## src/rtl/fpu_shift_arbiter.sv

```systemverilog
// +----------------------------------------------------------------------------+
// | fpu_shift_arbiter: round-robin arbiter sharing one left barrel shifter     |
// | between two FPU requesters; right shifts via bit reversal.                 |
// | Optional sticky output enabled by macro FPU_SHIFT_ARB_STICKY_EN.           |
// | Revision: 1.0                                                              |
// +----------------------------------------------------------------------------+
`default_nettype none

module fpu_utils_shift #(
  parameter int DATA_WIDTH  = 77,
  parameter int SHAMT_WIDTH = 7
) (
  input  logic [DATA_WIDTH-1:0]  i_data,
  input  logic [SHAMT_WIDTH-1:0] i_shamt,
  output logic [DATA_WIDTH-1:0]  o_data
);
  // Shift amounts at or beyond the width naturally produce zero.
  assign o_data = i_data << i_shamt;
endmodule

module fpu_shift_arbiter #(
  parameter int DATA_WIDTH  = 77,
  parameter int SHAMT_WIDTH = 7,
  parameter int TAG_WIDTH   = 4
) (
  input  logic                     clk_i,
  input  logic                     rst_i,
  input  logic                     flush_i,
  input  logic [1:0]               req_valid_i,
  output logic [1:0]               req_ready_o,
  input  logic [2*DATA_WIDTH-1:0]  req_data_i,
  input  logic [2*SHAMT_WIDTH-1:0] req_shamt_i,
  input  logic [1:0]               req_dir_i,
  input  logic [2*TAG_WIDTH-1:0]   req_tag_i,
  output logic                     resp_valid_o,
  input  logic                     resp_ready_i,
  output logic [DATA_WIDTH-1:0]    resp_data_o,
  output logic [TAG_WIDTH-1:0]     resp_tag_o,
  output logic                     resp_src_o,
  output logic                     resp_sticky_o
);

  logic                   r_valid;
  logic [DATA_WIDTH-1:0]  r_data;
  logic [TAG_WIDTH-1:0]   r_tag;
  logic                   r_src;
  logic                   r_rr;

  logic                   w_can_acc;
  logic                   w_grant_vld;
  logic                   w_grant;
  logic                   w_accept;
  logic [DATA_WIDTH-1:0]  w_sel_data;
  logic [SHAMT_WIDTH-1:0] w_sel_shamt;
  logic                   w_sel_dir;
  logic [TAG_WIDTH-1:0]   w_sel_tag;
  logic [DATA_WIDTH-1:0]  w_rev_data;
  logic [DATA_WIDTH-1:0]  w_shl_in;
  logic [DATA_WIDTH-1:0]  w_shl_out;
  logic [DATA_WIDTH-1:0]  w_rev_out;
  logic [DATA_WIDTH-1:0]  w_shift_res;

  assign w_can_acc   = (!r_valid || resp_ready_i) && !flush_i && !rst_i;
  assign w_grant_vld = |req_valid_i;
  assign w_grant     = (req_valid_i == 2'b11) ? r_rr : req_valid_i[1];
  assign req_ready_o = {w_can_acc & w_grant_vld & w_grant,
                        w_can_acc & w_grant_vld & ~w_grant};
  assign w_accept    = |(req_valid_i & req_ready_o);

  assign w_sel_data  = w_grant ? req_data_i[2*DATA_WIDTH-1:DATA_WIDTH]
                               : req_data_i[DATA_WIDTH-1:0];
  assign w_sel_shamt = w_grant ? req_shamt_i[2*SHAMT_WIDTH-1:SHAMT_WIDTH]
                               : req_shamt_i[SHAMT_WIDTH-1:0];
  assign w_sel_tag   = w_grant ? req_tag_i[2*TAG_WIDTH-1:TAG_WIDTH]
                               : req_tag_i[TAG_WIDTH-1:0];
  assign w_sel_dir   = w_grant ? req_dir_i[1] : req_dir_i[0];

  // Right shift = reverse, shift left, reverse back.
  generate
    for (genvar i = 0; i < DATA_WIDTH; i++) begin : g_rev
      assign w_rev_data[i] = w_sel_data[DATA_WIDTH-1-i];
      assign w_rev_out[i]  = w_shl_out[DATA_WIDTH-1-i];
    end
  endgenerate

  assign w_shl_in    = w_sel_dir ? w_rev_data : w_sel_data;
  assign w_shift_res = w_sel_dir ? w_rev_out : w_shl_out;

  fpu_utils_shift #(
    .DATA_WIDTH  (DATA_WIDTH),
    .SHAMT_WIDTH (SHAMT_WIDTH)
  ) u_shift (
    .i_data  (w_shl_in),
    .i_shamt (w_sel_shamt),
    .o_data  (w_shl_out)
  );

  always_ff @(posedge clk_i or posedge rst_i) begin
    if (rst_i) begin
      r_valid <= 1'b0;
      r_data  <= '0;
      r_tag   <= '0;
      r_src   <= 1'b0;
      r_rr    <= 1'b0;
    end else if (w_accept) begin
      r_valid <= 1'b1;
      r_data  <= w_shift_res;
      r_tag   <= w_sel_tag;
      r_src   <= w_grant;
      r_rr    <= ~w_grant;
    end else if (flush_i || resp_ready_i) begin
      r_valid <= 1'b0;
    end
  end

`ifdef FPU_SHIFT_ARB_STICKY_EN
  logic                  r_sticky;
  logic [DATA_WIDTH-1:0] w_mask;
  logic                  w_sticky;

  // Mask marks the original bits that survive a right shift; the rest are lost.
  fpu_utils_shift #(
    .DATA_WIDTH  (DATA_WIDTH),
    .SHAMT_WIDTH (SHAMT_WIDTH)
  ) u_mask_shift (
    .i_data  ({DATA_WIDTH{1'b1}}),
    .i_shamt (w_sel_shamt),
    .o_data  (w_mask)
  );

  assign w_sticky = w_sel_dir & (|(w_sel_data & ~w_mask));

  always_ff @(posedge clk_i or posedge rst_i) begin
    if (rst_i) begin
      r_sticky <= 1'b0;
    end else if (w_accept) begin
      r_sticky <= w_sticky;
    end
  end

  assign resp_sticky_o = r_sticky;
`else
  assign resp_sticky_o = 1'b0;
`endif

  assign resp_valid_o = r_valid;
  assign resp_data_o  = r_data;
  assign resp_tag_o   = r_tag;
  assign resp_src_o   = r_src;

endmodule

`default_nettype wire

```

## config.mk

```make
export PLATFORM = ihp-sg13g2
export DESIGN_NAME = fpu_shift_arbiter
export DESIGN_NICKNAME = d
export VERILOG_FILES = /design/src/rtl/fpu_shift_arbiter.sv
export SDC_FILE = /design/constraint.sdc
export NUM_CORES = 1
export LEC_CHECK = 0
export BUFFER_PORTS_ARGS = -buffer_cell sg13g2_buf_2
export CAP_MARGIN = 10
export CORE_MARGIN = 18
export CORE_UTILIZATION = 50
export CTS_BUF_LIST = sg13g2_buf_4
export DETAILED_ROUTE_END_ITERATION = 10
export PLACE_DENSITY = 0.7
export SLEW_MARGIN = 20
export SYNTH_ARGS = -nofsm -noshare
export SYNTH_HDL_FRONTEND = slang
export SYNTH_SLANG_ARGS = --single-unit
```

## constraint.sdc

```tcl
create_clock -name clk_i -period 3 [get_ports clk_i]
set_input_delay 0.3 -clock clk_i [delete_from_list [all_inputs] [get_ports clk_i]]
set_output_delay 0.3 -clock clk_i [all_outputs]
set_load 0.01 [all_outputs]
```

==> results of run 1 <==
[layout make-up]
cell class	count	area, um2
inverters	78	443
multi-input cells	1439	20300
tie cells	1	7.26
repair buffers	592	5050
flip-flops and latches	84	4120
fillers	3348	26700
clock inverters	12	65.3
clock buffers	17	247
[power breakdown]
part / switching, mW / internal [mW] / total (mW)
registers: 0.0904 / 1.83 / 1.92
clock network: 0.272 / 0.219 / 0.493
logic: 1.65 / 1.20 / 2.85
total: 2.01 / 3.25 / 5.26
[critical path: cells and delay by family (launching register included)]
family	cells	cell delay (ns)
mux	1	0.17
buf+inv	3	0.44
simple gates	3	0.80
flops	1	0.21
compound gates	5	0.91
[sequential cells by signal (all words and copies together), names as in the netlist]
| signal | count |
|---|---|
| r_rr | 1 |
| resp_data_o | 77 |
| resp_src_o | 1 |
| resp_tag_o | 4 |
| resp_valid_o | 1 |
[metal layers]
layer | global-route usage | vias to the layer above
Metal5 | 0.00171 | -
Metal3 | 0.268 | 1409
Metal2 | 0.345 | 8437
Metal1 | - | 8037
Metal4 | 0.0252 | 95
[logic make-up (layout without fill, tap and decap cells)]
logic type	after synthesis	after routing	share of synthesized area
compound gates	522	522	0.202
buf+inv	394	699	0.151
flops	84	84	0.143
mux	338	338	0.319
other cells	1	1	0.000253
simple gates	579	579	0.184
[stage by stage]
stage	std cells	worst slack (ns)
finish	2223	0.321
global route	2223	0.198
CTS	2223	0.424
detailed placement	2194	0.229
global placement	2194	0.244
floorplan	1918	0.235
[worst max path at each step]
stage               slack, ns  depth (start not counted)         endpoint
floorplan                0.23                          7   req_ready_o[0]
global placement         0.24                         13  resp_data_o[59]
detailed placement       0.23                         13  resp_data_o[59]
CTS                      0.42                         12  resp_data_o[59]
global route             0.20                         12  resp_data_o[59]
finish                   0.32                         12  resp_data_o[59]
[cells in the final DEF (no fill, tap or decap), types with 16 or more instances in the layout]
cell type,instances
nand4_1,16
a221oi_1,121
a21oi_1,106
o21ai_1,130
mux2_1,183
nand2b_1,31
dfrbpq_1,84
a21o_1,59
buf_1,259
inv_1,84
mux4_1,151
and3_1,28
a22oi_1,103
nor2_1,142
and2_1,63
buf_2,319
nand2_1,92
or4_1,20
nand3_1,48
nor3_1,43
buf_4,23
nor4_1,25
nor2b_1,19
==> results.py, run 1 <==
metrics = {
    "drt": {
        "top_layer_used": "Metal5",
        "metal3WireLength_um": 45400,
        "dr.pass1.iters": 5,
        "drcViolationCount": 0,
        "viasPerCell": 8.09,
        "wl_um": 95100,
        "dr_total_vias": 18000,
        "drt_iter0_drc": 1996,
        "wl_metal4_um": 11300,
        "wl_metal2_um": 37600,
        "ant_nets": 0,
        "wire_per_inst_um": 42.8,
    },
    "clocking": {
        "cts-buffers-inserted": 17,
        "root_buffer": "buf_4",
        "cts_tree": "built",
        "htree_levels": 4,
        "postCtsResizedCells": 0,
        "cts_hold_buf": 0,
        "postCtsSetupBuffers": 0,
        "cts_max_path_buffers": 2,
        "clk_pin_slew_worst_paths_ns": 0.05,
        "cts_sinks": 84,
        "clock_latency_ns": 0.30,
    },
    "sta": {
        "fin_skew_ns": 0.00836,
        "timing.setup.tns_ns": 0,
        "hold_viol": 0,
        "timing.fmax_mhz": 373,
        "drv_slew": 0,
        "tightest_slew_ns": 0.589,
        "fin_crit_ns": 2.68,
        "rsz0062_at_grt": "no",
        "fin_crit_sh": 0.893,
        "fin_hold_ws_ns": 0.130,
        "drv_fanout": 1,
        "setup_viol": 0,
        "slew_headroom": 0.765,
    },
    "run_status": {
        "violations": "max-fanout violations",
        "outcome": "finished with violations",
    },
    "setup_path": {
        "r2r_slack_ns": 0.32,
        "worst_setup_path_end_kind": "register",
        "crit_top_cell": "a221oi_1",
        "r2r-end": "resp_data_o[59]",
        "crit_path_start": "r_rr",
        "r2r_start": "r_rr",
        "arrival_ns": 2.83,
        "cp.required_ns": 3.15,
        "critPathMaxFanout": 8,
        "cp_cell_sequence": "nor2b_2 -> buf_2 -> nor3_1 -> nor2_2 -> buf_2 -> buf_1 -> a221oi_1 -> a21oi_1 -> mux2_1 -> a21o_1 -> a221oi_1 -> a221oi_1",
        "crit_slowest_cell": "nor3_1",
        "crit_type": "reg -> reg",
        "reg2regPathDepth": 12,
        "startpoint_type": "register",
        "critPathMaxStageDelay_ns": 0.47,
    },
    "logic_synthesis": {
        "synth.most_common_cell": "mux2_1",
        "synth_fp_nets": 2102,
        "synth_top_flop_cell": "dfrbpq_1",
        "avgSynthCellArea_um2": 15.0,
        "yosys_warnings": 1,
        "syn_inst": 1918,
        "yosys-top-cells-count": "mux2_1 (183), mux4_1 (151), nor2_1 (142)",
        "syn_area_um2": 28700,
        "synth_seq_cells": 84,
        "netlist.area_leader.share": 0.200,
        "ys_types": 40,
        "synth_area_leaders": "mux4_1 (20%), dfrbpq_1 (14%), mux2_1 (12%)",
        "yosysTopAreaCell": "mux4_1",
        "seq_area_frac_synth": 0.143,
    },
    "floorplan": {
        "die_w_um": 276,
        "rows": 63,
        "die_area_um2": 76000,
        "die_h_um": 276,
        "initial_core_util": 0.505,
        "ios": 270,
        "core_um2": 56900,
        "tapCellCount": 0,
    },
    "placement": {
        "placed_cell_area_um2": 29900,
        "port_buffers": 268,
        "routabilityCongestion": 0.638,
        "dpl.hpwl_um": 81600,
    },
    "grt": {
        "antenna_found_initial": 0,
        "grt_pass1_vias": 17400,
        "grt_pass1_wl_um": 137000,
        "grt_usage": 0.158,
        "grt_overflow": 0,
        "grt_start_max_net_pins": 17,
    },
    "power": {
        "ir_drop_mv": 4.00,
        "finalPower_mw": 5.26,
        "powerDensity_nw_per_um2": 174,
        "total_leakage_power_nw": 1820,
    },
    "finish": {
        "drive_gt1_frac": 0.171,
        "final_core_util": 0.530,
        "fin_area_um2": 30200,
        "diodes": 0,
        "fin_nets": 2397,
        "area_delta_synth_final_pct": 5.06,
    },
    "min_path": {
        "min_path_type": "in -> reg",
        "hold_start": "flush_i",
        "min_to": "resp_valid_o",
        "hold_path_depth": 2,
    },
    "flow_run": {
        "cap_violations": 0,
    },
}
Note: power is estimated with default switching activity, not from simulation.
==> run 2, diff against run 1 <==
- ABC_AREA: default -> 1
- PLACE_DENSITY: 0.7 -> 0.73
==> results.py, run 2 <==
metrics = {
    "run_status": {
        "outcome": "finished with violations",
        "violations": "max-fanout violations",
    },
    "logic_synthesis": {
        "ys_types": 25,
        "synth.most_common_cell": "nand3_1",
        "avgSynthCellArea_um2": 10.6,
        "yosysTopAreaCell": "nand3_1",
        "synth_seq_cells": 84,
        "synth_top_flop_cell": "dfrbpq_1",
        "yosys_warnings": 1,
        "syn_area_um2": 21000,
        "synth_area_leaders": "nand3_1 (40%), dfrbpq_1 (20%), nand2_1 (18%)",
        "yosys-top-cells-count": "nand3_1 (922), nand2_1 (526), dfrbpq_1 (84)",
        "syn_inst": 1988,
        "seq_area_frac_synth": 0.196,
        "synth_fp_nets": 2172,
        "netlist.area_leader.share": 0.398,
    },
    "finish": {
        "mostFrequentLayoutCells": "nand3_1 (922), nand2_1 (526), buf_2 (284)",
        "fin_nets": 2564,
        "nFillCells": 2631,
        "layout_commonest_cell": "nand3_1",
        "drive_gt1_frac": 0.137,
        "fin_cells": 2390,
        "diodes": 0,
        "area_delta_synth_final_pct": 12.3,
        "largest_register_ffs": 77,
    },
    "power": {
        "total_leakage_power_nw": 1200,
        "finalPower_mw": 4.69,
        "powerDensity_nw_per_um2": 199,
        "ir_drop_mv": 8.78,
    },
    "placement": {
        "routabilityCongestion": 0.632,
        "place_ws_ns": 0.469,
        "dp_cells": 2361,
        "port_buffers": 268,
        "dpl.hpwl_um": 57200,
    },
    "floorplan": {
        "die_area_um2": 58100,
        "tapCellCount": 0,
        "initial_core_util": 0.504,
        "die_h_um": 241,
        "ios": 270,
        "core_um2": 41700,
        "die_w_um": 241,
        "rows": 54,
    },
    "drt": {
        "viasPerCell": 6.73,
        "ant_nets": 0,
        "drcViolationCount": 0,
        "drt_iter0_drc": 1509,
        "wl_um": 65400,
        "dr.pass1.iters": 5,
        "wire_per_inst_um": 27.4,
        "dr_total_vias": 16100,
    },
    "sta": {
        "tightest_slew_ns": 0.419,
        "drv_slew": 0,
        "setup_viol": 0,
        "layout_setup_ws_ns": 0.551,
        "fin_crit_ns": 2.45,
        "drv_fanout": 1,
        "slew_headroom": 0.833,
        "fin_skew_ns": 0.00749,
        "rsz0062_at_grt": "no",
        "hold_viol": 0,
        "timing.setup.tns_ns": 0,
        "timing.fmax_mhz": 408,
        "fin_crit_sh": 0.816,
    },
    "grt": {
        "grt_pass1_wl_um": 99700,
        "grt_start_max_net_pins": 17,
        "grt_usage": 0.145,
        "grt_pass1_vias": 15100,
        "grt_overflow": 0,
        "antenna_found_initial": 0,
    },
    "clocking": {
        "clk_pin_slew_worst_paths_ns": 0.05,
        "postCtsResizedCells": 0,
        "cts-buffers-inserted": 17,
        "cts_tree": "built",
        "cts_max_path_buffers": 2,
        "cts_sinks": 84,
        "htree_levels": 4,
        "postCtsSetupBuffers": 0,
        "cts_hold_buf": 0,
        "clock_latency_ns": 0.29,
        "root_buffer": "buf_4",
    },
    "setup_path": {
        "startpoint_type": "register",
        "critPathMaxFanout": 8,
        "arrival_ns": 2.61,
        "worst_setup_path_end_kind": "register",
        "cp.required_ns": 3.16,
        "crit_type": "reg -> reg",
    },
    "min_path": {
        "min_path_type": "in -> reg",
    },
    "flow_run": {
        "cap_violations": 0,
    },
}
## run 2: cell type report
class / instances / area (um2) / share of cell area
Sequential cell: 84 / 4120 / 0.174
Tie cell: 1 / 7.26 / 0.000307
Clock buffer: 17 / 247 / 0.0104
Timing Repair Buffer: 558 / 4670 / 0.198
Clock inverter: 12 / 65.3 / 0.00276
Inverter: 59 / 334 / 0.0141
Multi-Input combinational cell: 1659 / 14200 / 0.601
## run 2: critical path, stage by stage, from the launching register on
cell      delay [ns]
dfrbpq_1        0.20
inv_4           0.04
nand2_2         0.07
nand2_2         0.08
buf_2           0.12
buf_2           0.14
buf_1           0.18
buf_1           0.20
nand2_1         0.12
nand2_1         0.07
nand2_1         0.08
nand3_1         0.06
nand3_1         0.16
nand3_1         0.10
nand3_1         0.18
nand3_1         0.10
nand3_1         0.17
a21oi_1         0.11
nand2_1         0.10
o21ai_1         0.05
## run 2: per-stage QoR
stage                     hold slack (ns)   util  instance area (um2)
after floorplan                     0.285      -                21000
final                               0.128  0.566                23600
after CTS                           0.104  0.566                23600
after global placement              0.284  0.559                23300
after detailed placement            0.286  0.559                23300
after global routing               0.0831  0.566                23600
## run 2: cells by family (layout without fill, tap and decap cells)
| kind of cell | after synthesis | in the layout | synth area share |
|---|---|---|---|
| other | 1 | 1 | 0.000345 |
| buffers and inverters | 244 | 646 | 0.129 |
| AO/OA/AOI/OAI | 128 | 128 | 0.0556 |
| flip-flops | 84 | 84 | 0.196 |
| AND/OR/NAND/NOR | 1531 | 1531 | 0.619 |
## run 2: worst paths after layout
check,startpoint,end,slack (ns),depth (start not counted)
worst max-delay path,r_rr,resp_data_o[48],0.55,19
worst min-delay path,flush_i,resp_valid_o,0.13,2
worst max register to register,r_rr,resp_data_o[48],0.55,19
worst min register to register,resp_data_o[44],resp_data_o[44],0.30,2
max in group asynchronous,rst_i,resp_data_o[23],1.91,5
min in group asynchronous,rst_i,resp_data_o[62],0.54,3
## run 2: power by group
group | total (mW) | internal (mW) | switching [mW]
registers | 1.92 | 1.83 | 0.0871
clock network | 0.481 | 0.219 | 0.261
logic | 2.29 | 0.804 | 1.49
total | 4.69 | 2.86 | 1.84
## run 2: metal layers
metal	GRT usage	routed length, um	vias to the layer above
Metal1	-	-	7769
Metal2	0.358	31100	7333
Metal3	0.229	28800	948
Metal4	0.00746	5160	36
Metal5	0.000597	354	-
==> run 3, diff against run 2 <==
- clock period: 3 -> 2.5 ns (I/O delays scaled with it)
==> results.py, run 3 (same netlist as run 2, synthesis figures left out) <==
metrics = {
    "power": {
        "p_sw_mw": 2.21,
        "pwr-share-comb": 0.493,
        "clkPwrFrac": 0.101,
        "power.internal_mw": 3.46,
        "seqPwrFrac": 0.406,
        "swShare": 0.390,
        "powerDensity_nw_per_um2": 237,
        "total_leakage_power_nw": 1180,
        "ir_drop_mv": 6.68,
    },
    "grt": {
        "grt_pass1_wl_um": 100000,
        "grt_start_max_net_pins": 17,
        "grt_use_metal3": 0.229,
        "grt_pass1_vias": 15200,
        "grt_usage": 0.146,
        "gr-usage-metal4": 0.00927,
        "gr-max-usage-layer": "Metal2",
        "antenna_found_initial": 0,
        "grt_overflow": 0,
        "use_metal2": 0.360,
    },
    "drt": {
        "wl_um": 65900,
        "metal3WireLength_um": 29000,
        "drt_iter0_drc": 1512,
        "dr.pass1.iters": 5,
        "viasPerCell": 6.72,
        "wl_metal2_um": 30800,
        "ant_nets": 0,
        "dr_total_vias": 16200,
        "drcViolationCount": 0,
        "wl_metal4_um": 5600,
        "wire_per_inst_um": 27.3,
    },
    "floorplan": {
        "ios": 270,
        "die_w_um": 241,
        "tapCellCount": 0,
        "initial_core_util": 0.504,
        "die_area_um2": 58100,
        "die_h_um": 241,
        "core_um2": 41700,
        "rows": 54,
    },
    "setup_path": {
        "critPathMaxStageDelay_ns": 0.21,
        "arrival_ns": 2.48,
        "crit_slowest_cell": "dfrbpq_1",
        "worst_setup_path_end_kind": "register",
        "cp.required_ns": 2.67,
        "reg2regPathDepth": 20,
        "startpoint_type": "register",
        "crit_top_cell": "nand3_1",
        "r2r_slack_ns": 0.19,
        "crit_type": "reg -> reg",
        "critPathMaxFanout": 8,
        "cp_cell_sequence": "inv_4 -> nand2_2 -> nand2_2 -> buf_2 -> buf_8 -> buf_1 -> buf_1 -> nand2_1 -> nand2_1 -> nand2_1 -> nand3_1 -> nand3_1 -> buf_1 -> nand3_1 -> nand3_1 -> nand3_1 -> nand3_1 -> nand4_1 -> nand2_1 -> nand2_1",
    },
    "placement": {
        "dp_cells": 2381,
        "routabilityCongestion": 0.622,
        "dpl.hpwl_um": 57500,
        "place_ws_ns": 0.111,
        "port_buffers": 268,
    },
    "clocking": {
        "clk_pin_slew_worst_paths_ns": 0.05,
        "cts-buffers-inserted": 17,
        "clock_latency_ns": 0.29,
        "root_buffer": "buf_4",
        "cts_sinks": 84,
        "cts_tree": "built",
        "htree_levels": 4,
        "cts_max_path_buffers": 2,
    },
    "finish": {
        "largest_register_ffs": 77,
        "diodes": 0,
        "fin_cells": 2415,
        "layout_commonest_cell": "nand3_1",
        "fin_nets": 2589,
        "mostFrequentLayoutCells": "nand3_1 (922), nand2_1 (526), buf_2 (307)",
        "area_delta_synth_final_pct": 13.9,
        "drive_gt1_frac": 0.148,
    },
    "sta": {
        "setup_viol": 0,
        "fin_crit_ns": 2.31,
        "fin_crit_sh": 0.924,
        "tightest_slew_ns": 0.413,
        "hold_viol": 0,
        "layout_setup_ws_ns": 0.191,
        "fin_skew_ns": 0.0108,
        "drv_fanout": 1,
        "timing.fmax_mhz": 433,
        "slew_headroom": 0.835,
        "fin_hold_ws_ns": 0.0651,
        "drv_slew": 0,
    },
    "run_status": {
        "outcome": "finished with violations",
        "violations": "max-fanout violations",
    },
    "flow_run": {
        "cap_violations": 0,
    },
    "min_path": {
        "min_path_type": "in -> reg",
        "hold_path_depth": 2,
    },
}
-- run 3: cell count changes in the layout (fill, tap and decap cells not counted) --
cell	change
buf_2	+23
buf_1	-5
buf_8	+5
buf_4	+2
-- run 3: critical path, delay by kind of cell (launching register included) --
kind / cells / cell delay [ns]
flops: 1 / 0.21
simple gates: 14 / 1.34
buf+inv: 6 / 0.63
-- run 3: power by group through the flow --
stage	Clock (mW)	Sequential [mW]	Combinational [mW]
detailed placement	0	2.32	2.72
global placement	0	2.32	2.67
floorplan	0	2.37	1.79
CTS	0.588	2.31	2.73
global route	0.637	2.32	3.05
finish	0.576	2.30	2.79
-- run 3: per-layer routing --
layer | share of wire | vias to the layer above
Metal1 | - | 7818
Metal2 | 0.47 | 7432
Metal3 | 0.44 | 932
Metal4 | 0.085 | 40
Metal5 | 0.0067 | -
-- run 3: stage by stage --
stage,util,TNS (ns),total power [mW],area [um2]
6_report,0.574,0,5.67,23900
5_1_grt,0.574,-0.0136,6.01,23900
4_1_cts,0.573,0,5.62,23900
3_5_place_dp,0.565,0,5.04,23600
3_3_place_gp,0.565,0,4.99,23600
2_1_floorplan,-,0,4.16,21000
-- run 3: path summary, 6_finish.rpt --
check	startpoint	end
setup / recovery	r_rr	resp_data_o[73]
setup reg to reg	r_rr	resp_data_o[73]
max in group asynchronous	rst_i	resp_data_o[28]
min in group asynchronous	rst_i	resp_data_o[0]
hold / removal	flush_i	resp_valid_o
hold reg to reg	resp_data_o[69]	resp_data_o[69]
-- run 3: layout make-up --
cell class	instances	area, um2
Clock buffer	17	247
Clock inverter	12	65.3
Fill cell	2631	17800
Inverter	59	334
Multi-Input combinational cell	1659	14200
Sequential cell	84	4120
Tie cell	1	7.26
Timing Repair Buffer	583	4990
-- run 3: what timing repair did --
action,in CTS,in global routing
hold buffers,0,0
setup buffers,0,5
resized for setup,0,1
endpoints found under the setup margin,0,14
